[src/rtl/seq_right_shifter.sv]
// Multi-cycle 16-bit right shifter: advances up to three bit positions per cycle,
// with zero or sign fill, and strobes done for one cycle when the result is ready.
module seq_right_shifter (
  input  logic        clk,
  input  logic        reset,
  input  logic        start,
  input  logic [15:0] operand,
  input  logic [3:0]  shift_amt,
  input  logic        arith,
  output logic [15:0] result,
  output logic        busy,
  output logic        done
);

  typedef enum logic [1:0] {
    ST_IDLE  = 2'd0,
    ST_SHIFT = 2'd1,
    ST_DONE  = 2'd2
  } state_t;

  state_t      state_r;
  logic [15:0] work_r;
  logic [3:0]  remaining_r;
  logic        fill_mode_r;
  logic        sign_r;
  logic [15:0] result_r;
  logic        busy_r;
  logic        done_r;

  logic [1:0]  step_s;
  logic        fill_s;
  logic [15:0] shifted_s;
  logic        last_step_s;

  // Shift v right by step (0..3), feeding fill into the vacated MSBs.
  function automatic logic [15:0] shift_fill(input logic [15:0] v,
                                             input logic [1:0]  step,
                                             input logic        fill);
    logic [15:0] r;
    case (step)
      2'd0:    r = v;
      2'd1:    r = {fill, v[15:1]};
      2'd2:    r = {{2{fill}}, v[15:2]};
      2'd3:    r = {{3{fill}}, v[15:3]};
      default: r = v;
    endcase
    return r;
  endfunction

  // Per-cycle step size, fill bit and next work value.
  always_comb begin
    step_s      = 2'd0;
    fill_s      = 1'b0;
    shifted_s   = work_r;
    last_step_s = 1'b0;
    if (remaining_r > 4'd3) begin
      step_s = 2'd3;
    end else begin
      step_s = remaining_r[1:0];
    end
    fill_s      = fill_mode_r & sign_r;
    shifted_s   = shift_fill(work_r, step_s, fill_s);
    last_step_s = (remaining_r == {2'b00, step_s});
  end

  // Control FSM with registered datapath and outputs; reset dominates start.
  always_ff @(posedge clk) begin
    if (reset) begin
      state_r     <= ST_IDLE;
      work_r      <= 16'h0000;
      remaining_r <= 4'd0;
      fill_mode_r <= 1'b0;
      sign_r      <= 1'b0;
      result_r    <= 16'h0000;
      busy_r      <= 1'b0;
      done_r      <= 1'b0;
    end else begin
      case (state_r)
        ST_IDLE, ST_DONE: begin
          done_r <= 1'b0;
          if (start) begin
            work_r      <= operand;
            remaining_r <= shift_amt;
            fill_mode_r <= arith;
            sign_r      <= operand[15];
            busy_r      <= 1'b1;
            state_r     <= ST_SHIFT;
          end else begin
            busy_r  <= 1'b0;
            state_r <= ST_IDLE;
          end
        end
        ST_SHIFT: begin
          // Start is deliberately ignored here; only the shift advances.
          work_r      <= shifted_s;
          remaining_r <= remaining_r - {2'b00, step_s};
          if (last_step_s) begin
            result_r <= shifted_s;
            done_r   <= 1'b1;
            busy_r   <= 1'b0;
            state_r  <= ST_DONE;
          end else begin
            done_r  <= 1'b0;
            busy_r  <= 1'b1;
            state_r <= ST_SHIFT;
          end
        end
        default: begin
          state_r <= ST_IDLE;
          busy_r  <= 1'b0;
          done_r  <= 1'b0;
        end
      endcase
    end
  end

  assign result = result_r;
  assign busy   = busy_r;
  assign done   = done_r;

endmodule

[config.mk]
export PLATFORM = ihp-sg13g2
export DESIGN_NAME = seq_right_shifter
export DESIGN_NICKNAME = d
export VERILOG_FILES = /design/src/rtl/seq_right_shifter.sv
export SDC_FILE = /design/constraint.sdc
export NUM_CORES = 1
export LEC_CHECK = 0
export ABC_AREA = 1
export ABC_CLOCK_PERIOD_IN_PS = 1300
export BUFFER_PORTS_ARGS = -buffer_cell sg13g2_buf_2
export CAP_MARGIN = 5
export CORE_UTILIZATION = 47
export DETAILED_ROUTE_END_ITERATION = 6
export PLACE_DENSITY = 0.66
export SYNTH_ARGS = -nofsm -noshare
export SYNTH_HDL_FRONTEND = slang
export SYNTH_SLANG_ARGS = --single-unit
export TNS_END_PERCENT = 100
[constraint.sdc]
create_clock -name clk -period 1.3 [get_ports clk]
set_input_delay 0.195 -clock clk [delete_from_list [all_inputs] [get_ports clk]]
set_output_delay 0.195 -clock clk [all_outputs]
set_load 0.01 [all_outputs]
# Word level (Yosys, flattened, before mapping)

Cells that the tools add are included.
W data, S select, Z words.

Add/sub/neg operators: 1
Magnitude comparators: 1
Equal/unequal tests: 7
Mux-type cells: 13
Bitwise logic cells: 2
Reductions and logical operators: 8

Operators with widths:

| cell                 | number |
|---|---|
| $pmux W16 S4         | 1 |
| $pmux W16 S2         | 1 |
| $mux W16             | 1 |
| $pmux W4 S2          | 1 |
| $eq A2 B2 Y1 const B | 3 |
| $reduce_and A2 Y1    | 3 |
| $eq A2 B1 Y1 const B | 2 |
| $eq A4 B2 Y1         | 1 |
| $gt A4 B2 Y1 const B | 1 |
| $logic_not A2 Y1     | 2 |
| $mux W1              | 4 |
| $mux W2              | 2 |
| $mux W4              | 1 |
| $pmux W2 S2          | 1 |
| $reduce_or A2 Y1     | 2 |
| $sub A4 B2 Y4        | 1 |
| $ne A2 B2 Y1 const B | 1 |
| $pmux W1 S2          | 1 |
| $reduce_bool A2 Y1   | 1 |
| $and A1 B1 Y1        | 1 |
| $not A1 Y1           | 1 |

Flip-flop bits (word level): 42
Bits of input ports: 24
Output and inout bits: 18
Word-level logic and storage cells: 40

# Depth between registers and ports, before layout

Gate-level depths: netlist (run 1).

Word-level depth: 5
Depth in mapped cells: 9
Gate-level depth less buffers: 8

# Worst setup path after synthesis (run 1)

OpenSTA, ideal clock, no wires.

Path kind: register -> register
From: reg state_r[0]
To: reg result_r[4] (netlist: result[4])
Setup time: 0.124 ns
Arrival: 0.793 ns
Data required time: 1.176 ns
Setup slack: 0.384 ns
Stages on the path, launching flop included: 9
Buffers on the path: 2
Clock period less this slack: 0.916 ns
Cell sequence: dfrbpq_1 -> inv_2 -> nor2_2 -> buf_2 -> nand2_2 -> inv_4 -> buf_8 -> o21ai_1 -> a21oi_1

Cells in the longest elaborated chain, start to end: 2

Ends and longest elaborated chain:

| item                        | RTL line | RTL |
|---|---|---|
| start: declaration          | 21       | `state_t state_r;` |
| start signal: assignment    | 69       | `state_r <= ST_IDLE;` |
| start signal: assignment    | 87       | `state_r <= ST_SHIFT;` |
| start signal: assignment    | 90       | `state_r <= ST_IDLE;` |
| $eq A2 B1 Y1                | 78       | `case (state_r)` |
| $reduce_and A2 Y1 (no line) | --       |  |
| end signal: assignment      | 98       | `result_r <= shifted_s;` |
| end: declaration            | 26       | `logic [15:0] result_r;` |

No other way between the ends.
A chain may end at the register's enable or synchronous reset.

# Worst setup path after layout (run 1)

From: reg remaining_r[2]
To: reg work_r[3]

Cells in the longest elaborated chain, start to end: 5
Elaborated cells on any way between the ends: 8
Classes of those cells: order compare (1); eq/ne (3); mux (3); reduce/logical (1)

Ends and longest elaborated chain:

| item                                 | RTL line | RTL |
|---|---|---|
| start: declaration                   | 23       | `logic [3:0] remaining_r;` |
| start signal: assignment             | 83       | `remaining_r <= shift_amt;` |
| start signal: assignment             | 96       | `remaining_r <= remaining_r - {2'b00, step_s};` |
| $gt A4 B2 Y1 (*)                     | 56       | `if (remaining_r > 4'd3) begin` |
| $mux W2 (*)                          | 56       |  |
| $eq A2 B2 Y1 (tied with other cells) | 40       | `case (step)` |
| $pmux W16 S4 (*)                     | 40       |  |
| $pmux W16 S2 (*)                     | 78       |  |
| end signal: assignment               | 82       | `work_r <= operand;` |
| end signal: assignment               | 95       | `work_r <= shifted_s;` |
| end: declaration                     | 22       | `logic [15:0] work_r;` |

Mark *: on every way between the ends. The rest lies on a longest branch, timed or not.

==> results of run 1 <==
where the power goes:
part	switching [mW]	internal, mW
Combinational	0.257	0.173
Sequential	0.0492	1.82
Clock	0.317	0.271
final timing paths:
| path | start | endpoint | cells after the start |
|---|---|---|---|
| worst max register to register | remaining_r[2] | work_r[3] | 9 |
| worst min register to register | fill_mode_r | fill_mode_r | 2 |
| worst min-delay path | reset | work_r[14] | 2 |
| worst max-delay path | remaining_r[2] | work_r[3] | 9 |
per-stage QoR:
step | cells | total power [mW] | hold slack, ns | setup WS (ns)
finish | 421 | 2.88 | 0.0960 | 0.125
global route | 421 | 3.02 | 0.0816 | 0.00500
CTS | 421 | 2.90 | 0.0868 | 0.135
detailed placement | 405 | 2.32 | 0.285 | 0.162
global placement | 405 | 2.31 | 0.282 | 0.180
floorplan | 354 | 2.19 | 0.266 | 0.384
synthesized netlist by cell type:
master,n
inv_2,3
nor2_1,23
nand2_2,3
nand2b_1,1
nand2_1,55
tiehi,1
inv_4,1
nand3b_1,2
nor2b_1,42
buf_8,4
or2_1,1
and3_1,1
a21o_1,1
a21oi_1,20
buf_4,1
nor2_2,7
nand3_1,50
o21ai_1,18
nor3_1,2
dfrbpq_1,41
a22oi_1,16
buf_2,9
buf_1,6
inv_1,6
cell usage in the layout, fill, tap and decap left out, types with 2 or more instances in the layout:
cell type and count:
nand3b_1 2, o21ai_1 18, buf_4 9, nor3_1 2
a22oi_1 16, dfrbpq_1 41, a21oi_1 20, nand2_1 55
nand2_2 3, nand3_1 50, buf_1 25, buf_2 46
inv_2 3, tiehi 41, nor2_2 7, nor2_1 23
inv_1 13, nor2b_1 42
sequential cells by signal, indices dropped and copies added (netlist names):
name and cells:
done 1, fill_mode_r 1, remaining_r 4, result 16, sign_r 1, state_r 2
work_r 16
routing by layer:
layer | share of wire, % | vias up
Metal4 | 2.8 | 0
Metal2 | 53 | 1009
Metal3 | 44 | 54
Metal5 | 0 | -
Metal1 | - | 1257
cell type report:
cell class | count | area, µm²
Clock inverter | 7 | 38.1
Sequential cell | 41 | 2010
Inverter | 10 | 65.3
Fill cell | 568 | 3860
Clock buffer | 9 | 131
Timing Repair Buffer | 71 | 599
Multi-Input combinational cell | 242 | 2120
Tie cell | 41 | 298
critical path, delay by kind of cell, from the launching register on:
kind	cells	cell delay [ns]
AND/OR/NAND/NOR	7	0.50
buffers and inverters	2	0.33
flip-flops	1	0.21
cell families (layout without fill, tap and decap cells):
kind of cell	after synthesis	in the layout	share of synthesized area, %
AO/OA/AOI/OAI	55	55	12.0
buffers and inverters	30	97	6.76
AND/OR/NAND/NOR	187	187	35.8
flip-flops	41	41	45.3
other	1	41	0.164
==> flow_summary.toml, run 1 <==
[layout]
final_cell_area_um2 = 5250
drive_above_1_share_pct = 16.4
finalNetCount = 440
num_antenna_cells = 0
final_util_pct = 57.6
areaGrowthSynthToFinish_pct = 18.6

[yosys]
yosys.area.top_type = "dfrbpq_1"
syn-cell-area_um2 = 4430
ys_top_cells_by_area = "dfrbpq_1 (45%), nand3_1 (10%), nand2_1 (9.0%), nor2b_1 (8.6%), a21oi_1 (4.1%)"
ys_types = 24
synth_warnings = 1
synth-seq-cells = 41
synth_area_per_cell_um2 = 14.1
synth_top_area_share_pct = 45.3
syn_inst = 314
ys_seq_area_share_pct = 45.3

[sta]
fanout_violations = 0
min_period_ns = 1.18
finalSetupTns_ns = 0
rsz0062_at_grt = "false"
timing.fmax_ghz = 0.851
setup_viol = 0
tightest_slew_ns = 0.220
clock_skew_ns = 0.00921
hold_viol_final = 0
slew_viol_final = 0
slew-limit-headroom_pct = 91.2
timing.final.crit_share_pct = 90.4

[clocking]
cts_sinks = 41
cts_tree = "done"
ctsRootBufferMaster = "buf_4"
clockBufferDepth = 2
cts-buffers-inserted = 9
path_clk_slew_ns = 0.05
holdBufCountCts = 0
ctsResizeCount = 0
htree_levels = 3
post-cts-setup-buffer-count = 0
clkLatencyLatePin_ns = 0.24

[die]
tapCellCount = 0
start_util_pct = 48.6
die_height_um = 132
rows = 25
chipWidth_um = 132
coreArea_um2 = 9120
ios = 42
dieArea_um2 = 17400

[global_route]
grt_pass1_vias = 2289
grt_max_degree = 9
use_metal2_pct = 18.7
antenna_found_initial = 0
grt-ovfl-total = 0
grt_use_metal3_pct = 11.0
use_metal4_pct = 0
groute.usage.overall_pct = 7.18
grt_busiest_layer = "Metal2"
grt_pass1_wl_mm = 14.0

[detailed_routing]
wl_metal2_mm = 4.68
num_vias = 2320
routed_wirelength_mm = 8.84
wl_metal4_um = 250
drt_iter0_markers = 178
vias_per_cell = 5.51
drc = 0
wl_per_cell_um = 21.0
ant_nets = 0
dr_wl_metal3_mm = 3.91
first_pass_iters = 4

[critical_path]
crit_path_start_kind = "register"
cp_max_fo = 7
critPathMaxStageDelay_ns = 0.21
end_kind = "register"
critPathSlowestCell = "dfrbpq_1"
ff2ff_setup_slack_ns = 0.12
crit_chain = "nor2_2, buf_1, buf_1, nand3_1, nand2_1, nor2_1, nor2b_1, nor2b_1, nor2b_1"
crit_top_cell = "nor2b_1"
cp.required_ns = 1.41
cp.arrival_ns = 1.29
critPathKind = "reg -> reg"

[worst_hold_path]
hold_path.class = "in -> reg"

[placed_design]
dpl-instance-area_um2 = 5090
io_buffer_count = 41
hpwl_mm = 6.77
routabilityCongestion = 0.461

[flow_run]
maxCapViolCount = 0

[status]
outcome = "finished clean"

[power_and_ir_drop]
p_leak_nw = 253
ir_drop_mv = 4.97
power.density_nw_per_um2 = 549
No activity file was read; power rests on OpenSTA's default activity.
==> run 2: changes to the inputs <==
Settings changed: ABC_AREA 1 to unset.
==> flow_summary.toml, run 2 <==
[clocking]
cts_tree = "done"
cts-buffers-inserted = 9
path_clk_slew_ns = 0.05
cts_sinks = 41
clockBufferDepth = 2
holdBufCountCts = 0
htree_levels = 3
clkLatencyLatePin_ns = 0.23
ctsRootBufferMaster = "buf_4"

[sta]
min_period_ns = 1.18
clock_skew_ns = 0.00456
timing.fmax_ghz = 0.847
finalSetupTns_ns = 0
setup_viol = 0
tightest_slew_ns = 0.258
setup_slack_ns = 0.119
hold_viol_final = 0
timing.final.crit_share_pct = 90.9
slew-limit-headroom_pct = 89.7
hold_ws_ns = 0.128
fanout_violations = 0
slew_viol_final = 0
rsz0062_at_grt = "false"

[critical_path]
critPathMaxStageDelay_ns = 0.28
cp.required_ns = 1.40
r2r_cells = 5
crit_buf_inv = 1
crit_cells = 5
end_kind = "register"
crit_path_start_kind = "register"
path_delay_family = "simple AND/OR/NAND/NOR gates"
cp.arrival_ns = 1.28
critPathSlowestCell = "dfrbpq_1"
cp_max_fo = 8
crit_chain = "or2_1, buf_1, nor3_1, nor4_1, o21ai_1"
critPathKind = "reg -> reg"

[layout]
areaGrowthSynthToFinish_pct = 20.9
final_cell_area_um2 = 5440
finalNetCount = 432
drive_above_1_share_pct = 16.7
final_util_pct = 59.1
num_antenna_cells = 0
mostFrequentLayoutCells = "buf_2 (46), dfrbpq_1 (41), tiehi (41)"
layout_commonest_cell = "buf_2"
fin_cells = 413

[global_route]
grt-ovfl-total = 0
groute.usage.overall_pct = 7.63
grt_max_degree = 9
antenna_found_initial = 0
grt_pass1_vias = 2470
grt_pass1_wl_mm = 15.2

[worst_hold_path]
whs_path_depth = 2
hold_path.class = "in -> reg"

[power_and_ir_drop]
p_leak_nw = 252
ir_drop_mv = 5.51
power.density_nw_per_um2 = 529
finalPower_mw = 2.88

[yosys]
ys_seq_area_share_pct = 44.6
synth_top_area_share_pct = 44.6
synth_area_per_cell_um2 = 15.1
ys.flop_type = "dfrbpq_1"
synth_commonest_cells = "dfrbpq_1 (41), a21oi_1 (36), o21ai_1 (32), nor3_1 (30), nand2_1 (24)"
syn-cell-area_um2 = 4500
yosys.area.top_type = "dfrbpq_1"
synth_warnings = 1
synth-seq-cells = 41
ys_types = 28
yosysMostFrequentCell = "dfrbpq_1"
syn_inst = 298
ys_top_cells_by_area = "dfrbpq_1 (45%), a21oi_1 (7.3%), o21ai_1 (6.4%), nor3_1 (6.0%), nand2_1 (3.9%)"

[placed_design]
routabilityCongestion = 0.469
dpl-instance-area_um2 = 5200
io_buffer_count = 41
place_ws_ns = 0.0710
dp.cells = 395
hpwl_mm = 7.56

[status]
outcome = "finished clean"

[flow_run]
maxCapViolCount = 0

[detailed_routing]
vias_per_cell = 5.80
num_vias = 2396
wl_per_cell_um = 23.1
routed_wirelength_mm = 9.54
drt_iter0_markers = 140
drc = 0
first_pass_iters = 4
ant_nets = 0

[die]
coreArea_um2 = 9210
die_height_um = 133
dieArea_um2 = 17700
start_util_pct = 48.9
tapCellCount = 0
chipWidth_um = 133
rows = 25
ios = 42
-- run 2: repair_timing --
action                                 in CTS  in global routing
setup buffers                               0                  2
setup endpoints to repair                   0                 14
gates resized for setup                     0                  7
endpoints found under the hold margin       0                  0
-- run 2: path summary, 6_finish.rpt --
| path | startpoint | endpoint | slack, ns |
|---|---|---|---|
| setup / recovery | remaining_r[2] | work_r[4] | 0.12 |
| hold / removal | reset | state_r[0] | 0.13 |
| setup reg to reg | remaining_r[2] | work_r[4] | 0.12 |
| hold reg to reg | fill_mode_r | fill_mode_r | 0.30 |
-- run 2: where the power goes --
part           internal, mW  switching, mW
Combinational         0.183          0.269
Clock                 0.270          0.298
Sequential             1.82         0.0452
Total                  2.27          0.612
-- run 2: routing by layer --
layer   global-route usage, %  routed length, µm  up-vias
Metal5                      0                 15        -
Metal4                 0.0267                208        2
Metal3                   12.6               4290       54
Metal2                   18.6               5030     1066
Metal1                      -                  -     1274
-- run 2: cells by family after synthesis --
family | share of synthesized area (%)
buffers and inverters | 8.34
AOI/OAI and AO/OA | 20.8
and+or+nand+nor | 24.0
DFF | 44.6
muxes | 2.05
other | 0.161
-- run 2: cell type report --
class | instances | area [µm²]
repair buffers | 83 | 726
tie cells | 41 | 298
multi-input cells | 218 | 2170
fillers | 547 | 3760
clock inverters | 7 | 38.1
clock buffers | 9 | 131
flip-flops and latches | 41 | 2010
inverters | 14 | 76.2
